===== config.mk =====
export PLATFORM = asap7
export DESIGN_NAME = vault_escape_top_module
export DESIGN_NICKNAME = d
export VERILOG_FILES = /design/src/rtl/vault_escape_pkg.sv /design/src/rtl/vault_escape_plate_sequencer.sv /design/src/rtl/vault_escape_top_module.sv
export SDC_FILE = /design/constraint.sdc
export NUM_CORES = 1
export LEC_CHECK = 0
export ABC_AREA = 0
export BUFFER_PORTS_ARGS = -buffer_cell BUFx2_ASAP7_75t_R
export CAP_MARGIN = 20
export CELL_PAD_IN_SITES_DETAIL_PLACEMENT = 0
export CELL_PAD_IN_SITES_GLOBAL_PLACEMENT = 1
export CORE_ASPECT_RATIO = 1.75
export CORE_MARGIN = 1.2
export CORE_UTILIZATION = 42
export CORNER = WC
export CTS_BUF_LIST = BUFx8_ASAP7_75t_R
export DETAILED_ROUTE_END_ITERATION = 12
export HOLD_SLACK_MARGIN = 12.0
export PLACE_DENSITY = 0.94
export SLEW_MARGIN = 0
export SYNTH_ARGS = -nofsm -noshare
export SYNTH_HDL_FRONTEND = slang
export SYNTH_SLANG_ARGS = --single-unit

===== constraint.sdc =====
# times in ps, capacitances in fF
create_clock -name clk -period 436 [get_ports clk]
set_input_delay 87.2 -clock clk [delete_from_list [all_inputs] [get_ports clk]]
set_output_delay 87.2 -clock clk [all_outputs]
set_load 2 [all_outputs]

===== src/rtl/vault_escape_pkg.sv =====
// Shared types and default keys for the vault escape puzzle.
// Provides the FSM state enum, key constants and a plate lookup helper.
package vault_escape_pkg;

  typedef enum logic [2:0] {
    S_CODE,
    S_SWITCH,
    S_DIR,
    S_PLATE,
    S_OPEN,
    S_ESCAPE,
    S_ALARM
  } state_t;

  localparam logic [3:0] KEY_SWITCH = 4'b1010;
  localparam logic [2:0] KEY_DIR    = 3'b010;
  localparam logic [7:0] PLATE0     = 8'hAA;
  localparam logic [7:0] PLATE1     = 8'hCC;
  localparam logic [7:0] PLATE2     = 8'hF0;
  localparam logic [1:0] TL_MAX     = 2'd3;

  function automatic logic [7:0] plate_at(
    input logic [1:0] i,
    input logic [7:0] p0,
    input logic [7:0] p1,
    input logic [7:0] p2
  );
    logic [7:0] r;
    case (i)
      2'd0:    r = p0;
      2'd1:    r = p1;
      2'd2:    r = p2;
      default: r = p0;
    endcase
    return r;
  endfunction

endpackage


===== src/rtl/vault_escape_plate_sequencer.sv =====
// Three-step pressure-plate checker: tracks idx, tolerates held plates.
// Ports: clk, reset(async low), en, check4, plate_in -> done, error.
module plate_sequencer
  import vault_escape_pkg::*;
#(
  parameter logic [7:0] P0 = vault_escape_pkg::PLATE0,
  parameter logic [7:0] P1 = vault_escape_pkg::PLATE1,
  parameter logic [7:0] P2 = vault_escape_pkg::PLATE2
) (
  input  logic       clk,
  input  logic       reset,
  input  logic       en,
  input  logic       check4,
  input  logic [7:0] plate_in,
  output logic       done,
  output logic       error
);

  logic [1:0] idx;
  logic [7:0] cur;
  logic [7:0] prev;
  logic       hit;
  logic       rpt;

  always_comb begin
    cur  = plate_at(idx, P0, P1, P2);
    prev = plate_at(idx - 2'd1, P0, P1, P2);
    hit  = check4 && (plate_in == cur);
    // Re-presenting the plate just accepted is a hold, not a fault.
    rpt  = check4 && (idx != 2'd0)
        && (plate_in == prev);
    done  = en && hit && (idx == 2'd2);
    error = en && check4 && !hit && !rpt;
  end

  always_ff @(posedge clk or negedge reset) begin
    if (!reset) begin
      idx <= 2'd0;
    end else if (en && hit) begin
      idx <= (idx == 2'd2) ? 2'd0
           : idx + 2'd1;
    end
  end

endmodule


===== src/rtl/vault_escape_top_module.sv =====
// Vault escape sequencer: code, switch, dir, plates, then time lock.
// Ports: clk, reset(async low), stage inputs -> registered status outputs.
module vault_escape_top_module
  import vault_escape_pkg::*;
#(
  parameter logic [3:0] KEY_SWITCH = vault_escape_pkg::KEY_SWITCH,
  parameter logic [2:0] KEY_DIR    = vault_escape_pkg::KEY_DIR,
  parameter logic [7:0] PLATE0     = vault_escape_pkg::PLATE0,
  parameter logic [7:0] PLATE1     = vault_escape_pkg::PLATE1,
  parameter logic [7:0] PLATE2     = vault_escape_pkg::PLATE2
) (
  input  logic       clk,
  input  logic       reset,
  input  logic       code_in,
  input  logic       check2,
  input  logic [3:0] switch_in,
  input  logic       valid3,
  input  logic [2:0] dir_in,
  input  logic       check4,
  input  logic [7:0] plate_in,
  output logic       all_done,
  output logic       vault,
  output logic       waltescape,
  output logic       epwave,
  output logic [1:0] time_lock_out,
  output logic       alarm
);

  state_t     state;
  logic       pl_en;
  logic       pl_done;
  logic       pl_err;
  logic [1:0] tl_nxt;

  assign pl_en  = (state == S_PLATE);
  assign tl_nxt = time_lock_out + 2'd1;

  plate_sequencer #(
    .P0(PLATE0),
    .P1(PLATE1),
    .P2(PLATE2)
  ) u_plates (
    .clk      (clk),
    .reset    (reset),
    .en       (pl_en),
    .check4   (check4),
    .plate_in (plate_in),
    .done     (pl_done),
    .error    (pl_err)
  );

  always_ff @(posedge clk or negedge reset) begin
    if (!reset) begin
      state         <= S_CODE;
      all_done      <= 1'b0;
      vault         <= 1'b0;
      waltescape    <= 1'b0;
      epwave        <= 1'b0;
      time_lock_out <= 2'd0;
      alarm         <= 1'b0;
    end else begin
      unique case (state)
        S_CODE: begin
          if (code_in) state <= S_SWITCH;
        end
        S_SWITCH: begin
          if (check2) begin
            if (switch_in == KEY_SWITCH) begin
              state <= S_DIR;
            end else begin
              state <= S_ALARM;
              alarm <= 1'b1;
            end
          end
        end
        S_DIR: begin
          if (valid3) begin
            if (dir_in == KEY_DIR) begin
              state <= S_PLATE;
            end else begin
              state <= S_ALARM;
              alarm <= 1'b1;
            end
          end
        end
        S_PLATE: begin
          if (pl_err) begin
            state <= S_ALARM;
            alarm <= 1'b1;
          end else if (pl_done) begin
            state         <= S_OPEN;
            all_done      <= 1'b1;
            vault         <= 1'b1;
            time_lock_out <= 2'd0;
          end
        end
        S_OPEN: begin
          time_lock_out <= tl_nxt;
          if (tl_nxt == TL_MAX) begin
            state      <= S_ESCAPE;
            vault      <= 1'b0;
            waltescape <= 1'b1;
            epwave     <= 1'b0;
          end
        end
        S_ESCAPE: begin
          time_lock_out <= TL_MAX;
          epwave        <= ~epwave;
        end
        S_ALARM: begin
          alarm <= 1'b1;
        end
        default: begin
          state         <= S_ALARM;
          all_done      <= 1'b0;
          vault         <= 1'b0;
          waltescape    <= 1'b0;
          epwave        <= 1'b0;
          time_lock_out <= 2'd0;
          alarm         <= 1'b1;
        end
      endcase
    end
  end

endmodule


Word-level counts from Yosys, hierarchy flattened

Index checks and enable logic that the tools add are counted.

Add/subtract/negate cells: 3
Equality and inequality tests: 25
Multiplexer cells: 29
Bitwise logic cells: 8
Reductions and logical operators: 26

Operator list:

| kind                | count |
|---|---|
| $pmux 7 s2          | 2 |
| $mux 3              | 8 |
| $ne 2x2->1 const B  | 9 |
| $pmux 3 s6          | 1 |
| $eq 8x8->1          | 2 |
| $reduce_and 6->1    | 2 |
| $reduce_or 6->1     | 2 |
| $reduce_or 5->1     | 2 |
| $eq 3x2->1 const B  | 3 |
| $eq 3x3->1 const B  | 3 |
| $mux 1              | 9 |
| $logic_and 1x1->1   | 8 |
| $not 1->1           | 8 |
| $pmux 2 s4          | 1 |
| $eq 2x2->1 const B  | 3 |
| $mux 2              | 3 |
| $pmux 1 s3          | 2 |
| $reduce_and 3->1    | 2 |
| $add 2x1->2 const B | 2 |
| $eq 2x1->1 const B  | 2 |
| $eq 4x4->1 const B  | 1 |
| $pmux 1 s2          | 2 |
| $pmux 1 s4          | 1 |
| $reduce_and 2->1    | 2 |
| other kinds (10)    | 11 |

Flip-flop bits (word level): 12
Input port bits: 21
Output and inout port bits: 7
Word-level logic and storage cells: 99

Longest topological paths before layout

Gate-level depths: netlist (run 1).

Word-level depth: 9
Gate-level depth with buffers: 8
Gate-level depth less buffers: 6

By module

A second synthesis (run 1) with hierarchy kept.

Cells, all modules: 129
Area total of the unflattened synthesis: 15.149 um2

By module, submodules not included:

| module                  | times used | cells an instance | area each (um2) | sequential area each (um2) |
|---|---|---|---|---|
| vault_escape_top_module | 1          | 81                | 10.075          | 3.791 |
| plate_sequencer         | 1          | 48                | 5.074           | 0.758 |

Worst setup path after synthesis (run 1)

No wires, ideal clock.

Path type: reg-to-reg
Start point: register u_plates.idx[0]
End point: register time_lock_out[0]
Setup time: 10.6 ps
Arrival: 408.4 ps
Data required time: 425.4 ps
Slack: 17.0 ps
Stages on the path, launching flop included: 8
Buffers on the path: 1
Clock period less this slack: 419.0 ps
Cells stage by stage: DFFASRHQNx1 XOR2x1 OA21x2 OA21x2 AND4x2 NAND2x2 OA211x2 BUFx6f

Word-level cells in the longest chain between the ends: 9
Elaborated cells on any way between the ends: 22
Classes of those cells: add/sub (1); eq/ne (8); mux (2); reduce/logical (11)

RTL lines:

| what                                                 | line                                                                   | text |
|---|---|---|
| from (decl)                                          | vault_escape_plate_sequencer.sv:19                                     | `logic [1:0] idx;` |
| from (signal assigned)                               | vault_escape_plate_sequencer.sv:40                                     | `idx <= (idx == 2'd2) ? 2'd0` |
| $sub 2x1->2 (tied with other cells)                  | vault_escape_plate_sequencer.sv:27                                     | `prev = plate_at(idx - 2'd1, P0, P1, P2);` |
| $eq 2x2->1 (tied with other cells)                   | vault_escape_pkg.sv:29                                                 | `case (i)` |
| $pmux 7 s2 or $eq 8x8->1 (tied branches)             | vault_escape_pkg.sv:29, vault_escape_plate_sequencer.sv:28             |  |
| $eq 8x8->1 or $logic_and 1x1->1 (tied branches)      | vault_escape_plate_sequencer.sv:31, vault_escape_plate_sequencer.sv:28 |  |
| $logic_and 1x1->1 or $logic_not 1->1 (tied branches) | vault_escape_plate_sequencer.sv:31, vault_escape_plate_sequencer.sv:33 |  |
| $logic_not 1->1 or $logic_and 1x1->1 (tied branches) | vault_escape_plate_sequencer.sv:33                                     | `error = en && check4 && !hit && !rpt;` |
| $logic_and 1x1->1                                    | vault_escape_plate_sequencer.sv:33                                     |  |
| $ne 2x2->1 (no source line)                          | -                                                                      |  |
| $reduce_and 3->1 (no source line) *                  | -                                                                      |  |
| to (signal assigned)                                 | vault_escape_top_module.sv:98                                          | `time_lock_out <= tl_nxt;` |
| to (decl)                                            | vault_escape_top_module.sv:25                                          | `output logic [1:0] time_lock_out,` |

Every way passes the cells marked *; elsewhere a longest branch is shown, timed or not.
A chain may end at the register's enable or synchronous reset.

Worst setup path after layout (run 1)

Start point: register u_plates.idx[0]
End point: register vault

Word-level cells in the longest chain between the ends: 9
Elaborated cells on any way between the ends: 22
Classes of those cells: add/sub (1); eq/ne (8); mux (2); reduce/logical (11)

RTL lines:

| what                                                 | line                                                                   | text |
|---|---|---|
| $sub 2x1->2 (tied with other cells)                  | vault_escape_plate_sequencer.sv:27                                     |  |
| $eq 2x2->1 (tied with other cells)                   | vault_escape_pkg.sv:29                                                 |  |
| $pmux 7 s2 or $eq 8x8->1 (tied branches)             | vault_escape_pkg.sv:29, vault_escape_plate_sequencer.sv:28             |  |
| $eq 8x8->1 or $logic_and 1x1->1 (tied branches)      | vault_escape_plate_sequencer.sv:31, vault_escape_plate_sequencer.sv:28 |  |
| $logic_and 1x1->1 or $logic_not 1->1 (tied branches) | vault_escape_plate_sequencer.sv:31, vault_escape_plate_sequencer.sv:33 |  |
| $logic_not 1->1 or $logic_and 1x1->1 (tied branches) | vault_escape_plate_sequencer.sv:33                                     |  |
| $logic_and 1x1->1                                    | vault_escape_plate_sequencer.sv:33                                     |  |
| $ne 2x2->1 (no source line)                          | -                                                                      |  |
| $reduce_and 4->1 (no source line) *                  | -                                                                      |  |
| to (signal assigned)                                 | vault_escape_top_module.sv:56                                          | `vault <= 1'b0;` |
| to (signal assigned)                                 | vault_escape_top_module.sv:93                                          | `vault <= 1'b1;` |
| to (signal assigned)                                 | vault_escape_top_module.sv:101                                         | `vault <= 1'b0;` |
| to (decl)                                            | vault_escape_top_module.sv:22                                          | `output logic vault,` |

Marks and branches as above.

==> impl_results.md, run 1 <==
- Peak supply drop: 0.00218 V
- Num ports: 28
- Clock latency at the later pin of the worst-skew pair: 61 ps
- Cell count after synthesis: 125
- Most used cell, CP: OA21x2
- Die area: 71.1 sq um
- Die Wd: 6.91 um
- Final net count: 193
- Crit Path Max Fanout: 6
- Period utilization: 0.973
- Worst Path Buf+Inv: 0
- Critical Path RT: 469 ps
- Ys flop type: DFFASRHQNx1
- Family with the most delay on the worst path: compound AO/OA/AOI/OAI gates
- Footprint of the multi-input gates: 8.88 sq um
- CTS Root Cell: BUFx8
- Grt total ovfl: 0
- Fmax achieved: 2360 MHz
- Port Buffer Count: 27
- Max Slew Vio Count: 0
- Largest net degree at the start of global routing: 13
- Hold Buf Count CTS: 0
- Starting Density: 0.446
- Post-synth top area share: 0.304
- Synth unique cells: 28
- Mapped Avg Cell Area: 0.120 sq um
- Worst Skew: 1.73 ps
- Final antenna-violating net count: 0
- Routed vias/inst: 5.56
- Yosys top cell by area: DFFASRHQNx1
- Synth top area cells: DFFASRHQNx1 (30%), AO21x1 (9.4%), OA21x2 (7.5%)
- Rows: 28
- CP Data Arrival Time: 457 ps
- Final Hold Viols: 0
- Final min period: 424 ps
- Fillers: 196
- Synth top cells by count: INVx1 (20), AO21x1 (16), DFFASRHQNx1 (12)
- Fin Hold WS: 30.7 ps
- CP max-delay cell: DFFASRHQNx1
- Synthesis Warnings: 1
- Initial drt markers: 31
- Crit path cell chain: XOR2x1 > OA21x2 > OA21x2 > AND4x2 > AO21x1 > OA21x2
- TritonCTS Buffers: 3
- Setup tns final: 0 ps
- Most frequent cell after synthesis: INVx1
- Synthesized area: 14.9 sq um
- Total global-route track usage: 0.0590
- CP max stage delay: 119 ps
- Worst Setup End Kind: register
- DRC: 0
- Vias in the first global route: 1249
- Routed wire per std cell: 1.45 um
- Pwr/cell area: 4850 mW/mm^2
- Post-synthesis sequential element count: 12
- Worst slew pin tran: 111 ps
- Core footprint: 33.5 sq um
- GP Congestion: 0.510
- Register area share after synthesis: 0.304
- Final core area utilization: 0.591
- Clock transition at path regs: 18 ps
- P&R area growth vs syn: 32.4%
- Worst Hold Class: in2async
- First-pass GRT wire length: 555 um
- HPWL Detailed: 280 um
- Setup CP Type: reg2reg
- Register Area: 4.55 sq um
- CTS tree: built
- Leakage power: 241 nW
- Final wirelength: 330 um
- RSZ-0062 raised after global routing: no
- Slew HR: 0.653
- Startpoint Class: register
- Status: complete, no violations
- Die Ht: 10.3 um
- Final setup fails: 0
- Max-Cap Viols: 0
- Antenna Cells: 0
- Max H-tree Level: 1
- Vias: 1262
- TritonRoute pass-1 iters: 2
- Maximum clock path buffer count: 2
- Share of cells above drive strength 1: 0.415
- Synth async-reset ratio: 1.00
- Clock Sinks: 12
per-stage QoR:
stage	instances	setup slack, ps	power, mW	cell area (sq um)
2_1_floorplan	136	17.0	0.0539	15.4
3_5_place_dp	222	13.8	0.0620	19.0
6_report	227	11.8	0.0959	19.8
5_1_grt	227	0.645	0.0993	19.8
3_3_place_gp	222	20.5	0.0613	19.0
4_1_cts	226	13.4	0.0958	19.7
kinds of logic after synthesis:
logic type      Yosys count  share of synthesized area
buf+inv                  25                     0.0985
simple gates             40                      0.249
compound gates           46                      0.334
flops                    12                      0.304
xor+xnor                  1                     0.0117
other cells               1                    0.00293
final cells by class:
cell class / instances / area share
Multi-Input combinational cell: 87 / 0.449
Inverter: 20 / 0.0442
Tie cell: 12 / 0.0265
Sequential cell: 12 / 0.230
Tap cell: 56 / 0.0825
Timing Repair Buffer: 36 / 0.133
Clock buffer: 4 / 0.0354
sequential cells by signal, indices dropped and copies added, names as in the netlist:
register	count
waltescape	1
vault	1
u_plates.idx	2
all_done	1
state	3
time_lock_out	2
epwave	1
alarm	1
worst paths after layout:
| check | from | to | slack [ps] | depth (start not counted) |
|---|---|---|---|---|
| min in group clk | alarm | alarm | 82 | 1 |
| min reg2reg | alarm | alarm | 82 | 1 |
| min | reset | alarm | 31 | 1 |
| max in group asynchronous | reset | state[0] | 384 | 1 |
| max | u_plates.idx[0] | vault | 12 | 6 |
| max reg2reg | u_plates.idx[0] | vault | 12 | 6 |
layout by cell type (no fill, tap or decap), drive strengths merged, types with 3 or more instances in the layout:
cell       Yosys  final
AO21          16     16
OR2            6      6
AND4           6      6
OAI21          4      4
OA21          11     11
NOR2           9      9
DFFASRHQN     12     12
AO22           3      3
NAND2          4      4
AND3           4      4
TIEHI          1     12
INV           20     20
OR3            3      3
AND2           7      7
OA211          4      4
BUF            5     40
what timing repair did:
item                       in CTS  in global routing
resized for setup               0                  0
setup buffers                   0                  1
setup endpoints to repair       0                  1
report_power, final:
group / internal, mW / total, mW / switching (mW)
Sequential: 0.0203 / 0.0232 / 0.00287
Clock: 0.0242 / 0.0337 / 0.00942
Combinational: 0.0188 / 0.0391 / 0.0201
metal layers:
layer	track usage	routed length, um	up-vias
M6	0	0	0
M1	-	-	509
M5	0.0297	17	0
M4	0.0132	24	16
M3	0.136	187	77
M2	0.104	100	660
M7	0	0	-
(Power assumes the default switching activity.)
==> run 2, diff against run 1 <==
--- a/config.mk
+++ b/config.mk
@@ -18,6 +18,7 @@
 export DETAILED_ROUTE_END_ITERATION = 12
 export HOLD_SLACK_MARGIN = 12.0
 export PLACE_DENSITY = 0.94
+export REMOVE_ABC_BUFFERS = 1
 export SLEW_MARGIN = 0
 export SYNTH_ARGS = -nofsm -noshare
 export SYNTH_HDL_FRONTEND = slang
==> impl_results.md, run 2 (same netlist as run 1, synthesis figures left out) <==
- M3 wire len: 175 um (-6.4%)
- Final net count: 192 (-0.52%)
- Die Wd: 6.91 um (unchanged)
- Vias: 1258 (-0.32%)
- TritonCTS Buffers: 3 (unchanged)
- Leakage power: 243 nW (+0.83%)
- Rows: 28 (unchanged)
- Core footprint: 33.5 sq um (unchanged)
- P&R area growth vs syn: 32.4% (unchanged)
- Max H-tree Level: 1 (unchanged)
- Startpoint Class: register
- Top Registers: state: 3 flops, time_lock_out: 2 flops, u_plates.idx: 2 flops
- Most used cell, CP: OA21x2
- Period utilization: 0.966 (-0.00728)
- HPWL Detailed: 277 um (-1.2%)
- Total global-route track usage: 0.0562 (-0.00286)
- Int Pwr: 62.9 uW (-0.58%)
- Worst Path Buf+Inv: 0 (unchanged)
- Final wirelength: 313 um (-5.2%)
- Grt total ovfl: 0 (unchanged)
- Antenna Cells: 0 (unchanged)
- CTS Root Cell: BUFx8
- Post-CTS Setup Repair Bufs: 0 (unchanged)
- DRC: 0 (unchanged)
- Critical Path RT: 469 ps (about the same)
- Routed wire per std cell: 1.38 um (-4.7%)
- First-pass GRT wire length: 529 um (-4.7%)
- Die area: 71.1 sq um (unchanged)
- Status: complete, no violations
- Peak supply drop: 0.00270 V (+24%)
- Fmax achieved: 2380 MHz (+0.75%)
- NetSw: 31.7 uW (-2.1%)
- Most common cell after layout, fill and taps aside: BUFx2
- Final antenna-violating net count: 0 (unchanged)
- CTS resizes: 0 (unchanged)
- Max Slew Vio Count: 0 (unchanged)
- Largest Register: state
- Clock power frac: 0.354 (+0.003)
- CTS tree: built
- Fin Hold WS: 30.7 ps (+0.00140 ps)
- Max-Cap Viols: 0 (unchanged)
- Seq pwr share: 0.247 (+0.005)
- Port Buffer Count: 27 (unchanged)
- Share of cells above drive strength 1: 0.412 (-0.00344)
- M4 WL post-DR: 17 um (-29%)
- Worst Hold Class: in2async
- Pwr/cell area: 4800 mW/mm^2 (-1.1%)
- Die Ht: 10.3 um (unchanged)
- Worst slew pin tran: 103 ps (-8.37 ps)
- RSZ-0062 raised after global routing: no
- Largest net degree at the start of global routing: 16 (+3)
- Final setup fails: 0 (unchanged)
- Worst Setup End Kind: register
- Top layer reached by signal wires: M5
- Final min period: 421 ps (-3.17 ps)
- Worst setup margin: 15.0 ps (+3.17 ps)
- Sw Share: 0.335 (-0.00349)
- Crit Path Max Fanout: 6 (unchanged)
- Maximum clock path buffer count: 2 (unchanged)
- Starting Density: 0.446 (unchanged)
- Hold Buf Count CTS: 0 (unchanged)
- Fillers: 192 (-2.0%)
- Setup WS pre-CTS: 15.3 ps (+1.57 ps)
- Placed cells: 222 (unchanged)
- Clock transition at path regs: 18 ps (about the same)
- Setup CP Type: reg2reg
- DRT M2 WL: 96 um (-4.0%)
- Num ports: 28 (unchanged)
- Max reg flops: 3 (unchanged)
- Clock latency at the later pin of the worst-skew pair: 61 ps (about the same)
- Total power: 94.9 uW (-1.1%)
- Comb pwr share: 0.399 (-0.009)
- Worst Skew: 1.70 ps (-0.0361 ps)
- Non-Filler Instances: 226 (-0.44%)
- CP Data Arrival Time: 454 ps (-3 ps)
- Final Hold Viols: 0 (unchanged)
- Initial drt markers: 28 (-9.7%)
- Family with the most delay on the worst path: compound AO/OA/AOI/OAI gates
- Routed vias/inst: 5.57 (+0.12%)
- Highest-count cells in the layout ignoring fill and taps: BUFx2 (34), INVx1 (20), AO21x1 (16)
- Crit path cell chain: XOR2x1 > OA21x2 > OA21x2 > AND4x2 > AO21x1 > OA21x2
- TritonRoute pass-1 iters: 2 (unchanged)
- CP max stage delay: 117 ps (-2 ps)
- Vias in the first global route: 1273 (+1.9%)
- Setup tns final: 0 ps (unchanged)
- Slew HR: 0.680 (+0.0262)
- CP max-delay cell: DFFASRHQNx1
- Clock Sinks: 12 (unchanged)
- GP Congestion: 0.481 (-5.7%)
## run 2: cell count changes in the layout (fill, tap and decap cells not counted)
cell	before	now
BUFx2	36	34
BUFx6f	0	1
## run 2: power groups by stage
| stage | logic [mW] | registers (mW) | clock network [mW] |
|---|---|---|---|
| finish | 0.0378 | 0.0234 | 0.0336 |
| global route | 0.0395 | 0.0236 | 0.0347 |
| CTS | 0.0376 | 0.0233 | 0.0338 |
| detailed placement | 0.0375 | 0.0237 | 0 |
| global placement | 0.0368 | 0.0237 | 0 |
| floorplan | 0.0274 | 0.0246 | 0 |
## run 2: path summary, 6_finish.rpt
kind | cells after the start | slack, ps | start | end
max | 6 | 15 | u_plates.idx[0] | vault
min | 1 | 31 | reset | u_plates.idx[0]
max reg2reg | 6 | 15 | u_plates.idx[0] | vault
min reg2reg | 1 | 83 | alarm | alarm
max in group asynchronous | 1 | 384 | reset | epwave
min in group clk | 1 | 83 | alarm | alarm
## run 2: layout make-up
class,instances,area [sq um],share of cell area
flip-flops and latches,12,4.55,0.230
multi-input cells,87,8.88,0.449
inverters,20,0.875,0.0442
tie cells,12,0.525,0.0265
clock buffers,4,0.700,0.0354
repair buffers,35,2.62,0.133
well taps,56,1.63,0.0825
## run 2: layer usage
| metal | vias up | global-route usage |
|---|---|---|
| M1 | 508 | - |
| M2 | 666 | 0.0901 |
| M3 | 65 | 0.130 |
| M4 | 19 | 0.0126 |
| M5 | 0 | 0.0366 |
| M6 | 0 | 0 |
| M7 | - | 0 |
## run 2: through the flow
step	utilization	area, sq um
2_1_floorplan	-	14.8
3_3_place_gp	0.570	19.1
3_5_place_dp	0.570	19.1
4_1_cts	0.591	19.8
5_1_grt	0.591	19.8
6_report	0.591	19.8
==> run 3, diff against run 2 <==
--- a/config.mk
+++ b/config.mk
@@ -12,13 +12,15 @@
 export CELL_PAD_IN_SITES_GLOBAL_PLACEMENT = 1
 export CORE_ASPECT_RATIO = 1.75
 export CORE_MARGIN = 1.2
-export CORE_UTILIZATION = 42
+export CORE_UTILIZATION = 39
 export CORNER = WC
 export CTS_BUF_LIST = BUFx8_ASAP7_75t_R
+export CTS_CLUSTER_DIAMETER = 15
 export DETAILED_ROUTE_END_ITERATION = 12
 export HOLD_SLACK_MARGIN = 12.0
-export PLACE_DENSITY = 0.94
+export PLACE_DENSITY = 0.89
 export REMOVE_ABC_BUFFERS = 1
+export SETUP_SLACK_MARGIN = 40.0
 export SLEW_MARGIN = 0
 export SYNTH_ARGS = -nofsm -noshare
 export SYNTH_HDL_FRONTEND = slang
==> impl_results.md, run 3 (same netlist as run 1, synthesis figures left out) <==
- Fmax achieved: 2480 MHz (+4.3%)
- Setup tns final: 0 ps (unchanged)
- Top Registers: state: 3 flops, time_lock_out: 2 flops, u_plates.idx: 2 flops
- Worst slew pin tran: 103 ps (+0.528 ps)
- Worst setup margin: 32.3 ps (+17.3 ps)
- Maximum clock path buffer count: 2 (unchanged)
- Setup WS pre-CTS: 13.6 ps (-1.76 ps)
- Clock latency at the later pin of the worst-skew pair: 60 ps (about the same)
- CP Data Arrival Time: 435 ps (-18 ps)
- Slew HR: 0.678 (-0.00165)
- HPWL Detailed: 295 um (+6.8%)
- Footprint of the multi-input gates: 8.95 sq um (+0.82%)
- Max H-tree Level: 1 (unchanged)
- Initial drt markers: 30 (+7.1%)
- Status: complete, no violations
- Final wirelength: 357 um (+14%)
- First-pass GRT wire length: 585 um (+11%)
- Max Slew Vio Count: 0 (unchanged)
- Final setup fails: 0 (unchanged)
- CTS tree: built
- Die Wd: 7.08 um (+2.5%)
- Port Buffer Count: 27 (unchanged)
- TritonRoute pass-1 iters: 2 (unchanged)
- Register Area: 4.55 sq um (unchanged)
- Peak supply drop: 0.00205 V (-24%)
- Crit Path Max Fanout: 5 (-1)
- Vias: 1302 (+3.5%)
- Routed wire per std cell: 1.49 um (+7.9%)
- Num ports: 28 (unchanged)
- Max-Cap Viols: 0 (unchanged)
- Largest Register: state
- Total global-route track usage: 0.0615 (+0.00535)
- GP Congestion: 0.505 (+5.0%)
- P&R area growth vs syn: 38.3%
- RSZ-0062 raised after global routing: yes
- Startpoint Class: register
- Most common cell after layout, fill and taps aside: BUFx2
- Routed vias/inst: 5.45 (-2.1%)
- Core footprint: 35.9 sq um (+7.4%)
- DRC: 0 (unchanged)
- Final min period: 404 ps (-17.3 ps)
- Hold Buf Count CTS: 0 (unchanged)
- Final antenna-violating net count: 0 (unchanged)
- Die area: 75.0 sq um (+5.4%)
- Final Hold Viols: 0 (unchanged)
- Final net count: 204 (+6.3%)
- Setup CP Type: reg2reg
- Highest-count cells in the layout ignoring fill and taps: BUFx2 (42), INVx1 (20), AO21x1 (16)
- Worst Skew: 1.74 ps (+0.0449 ps)
- TritonCTS Buffers: 3 (unchanged)
- Fin Hold WS: 32.1 ps (+1.40 ps)
- Starting Density: 0.416 (-0.0306)
- Leakage power: 274 nW (+13%)
- Worst Hold Class: in2async
- Critical Path RT: 468 ps (about the same)
- Largest net degree at the start of global routing: 13 (-3)
- Clock Sinks: 12 (unchanged)
- Max reg flops: 3 (unchanged)
- Total power: 90.7 uW (-4.4%)
- Die Ht: 10.6 um (+2.9%)
- Vias in the first global route: 1325 (+4.1%)
- Rows: 29 (+3.6%)
- CTS Root Cell: BUFx8
- Grt total ovfl: 0 (unchanged)
- Fillers: 212 (+10%)
- Period utilization: 0.926 (-0.0397)
- Antenna Cells: 0 (unchanged)
- Pwr/cell area: 4390 mW/mm^2 (-8.5%)
- Clock transition at path regs: 18 ps (about the same)
- Share of cells above drive strength 1: 0.453 (+0.0413)
- Worst Setup End Kind: register
-- run 3: path summary, 6_finish.rpt --
check / end / start / slack [ps] / cells after the start
max: vault / u_plates.idx[1] / 32 / 6
min: state[0] / reset / 32 / 1
max reg2reg: vault / u_plates.idx[1] / 32 / 6
min reg2reg: alarm / alarm / 80 / 1
max in group asynchronous: state[2] / reset / 384 / 1
min in group clk: alarm / alarm / 80 / 1
-- run 3: where the power goes --
part	leakage, nW	total, mW	internal (mW)	switching (mW)
Clock	9.90	0.0271	0.0182	0.00884
Sequential	28.2	0.0233	0.0203	0.00294
Combinational	236	0.0403	0.0194	0.0207
-- run 3: repair_timing --
item                                   CTS  global route
pin swaps                                4             7
setup endpoints to repair                9             9
setup buffers                            8             4
gates resized for setup                  3             2
endpoints found under the hold margin    0             0
gates cloned                             0             0
-- run 3: cell type report --
class | instances | area share
multi-input cells | 87 | 0.433
flip-flops and latches | 12 | 0.220
repair buffers | 47 | 0.172
well taps | 58 | 0.0818
inverters | 20 | 0.0423
clock buffers | 3 | 0.0254
tie cells | 12 | 0.0254
-- run 3: per-layer routing --
metal | wire length (um) | global-route usage
M7 | 0 | 0
M6 | 0 | 0
M5 | 21 | 0.0289
M4 | 19 | 0.0133
M3 | 209 | 0.148
M2 | 106 | 0.103
-- run 3: metrics by stage --
step,util,cell area [sq um],cells
2_1_floorplan,-,14.8,131
3_3_place_gp,0.531,19.1,224
3_5_place_dp,0.531,19.1,224
4_1_cts,0.563,20.2,235
6_report,0.575,20.7,239
5_1_grt,0.575,20.7,239
-- run 3: critical path, cell delays in order (launching register included) --
cell and delay [ps]:
DFFASRHQNx1 109, XOR2x1 55, OA21x2 41, OA21x2 36
AND4x2 66, AO21x1 34, OA21x2 32
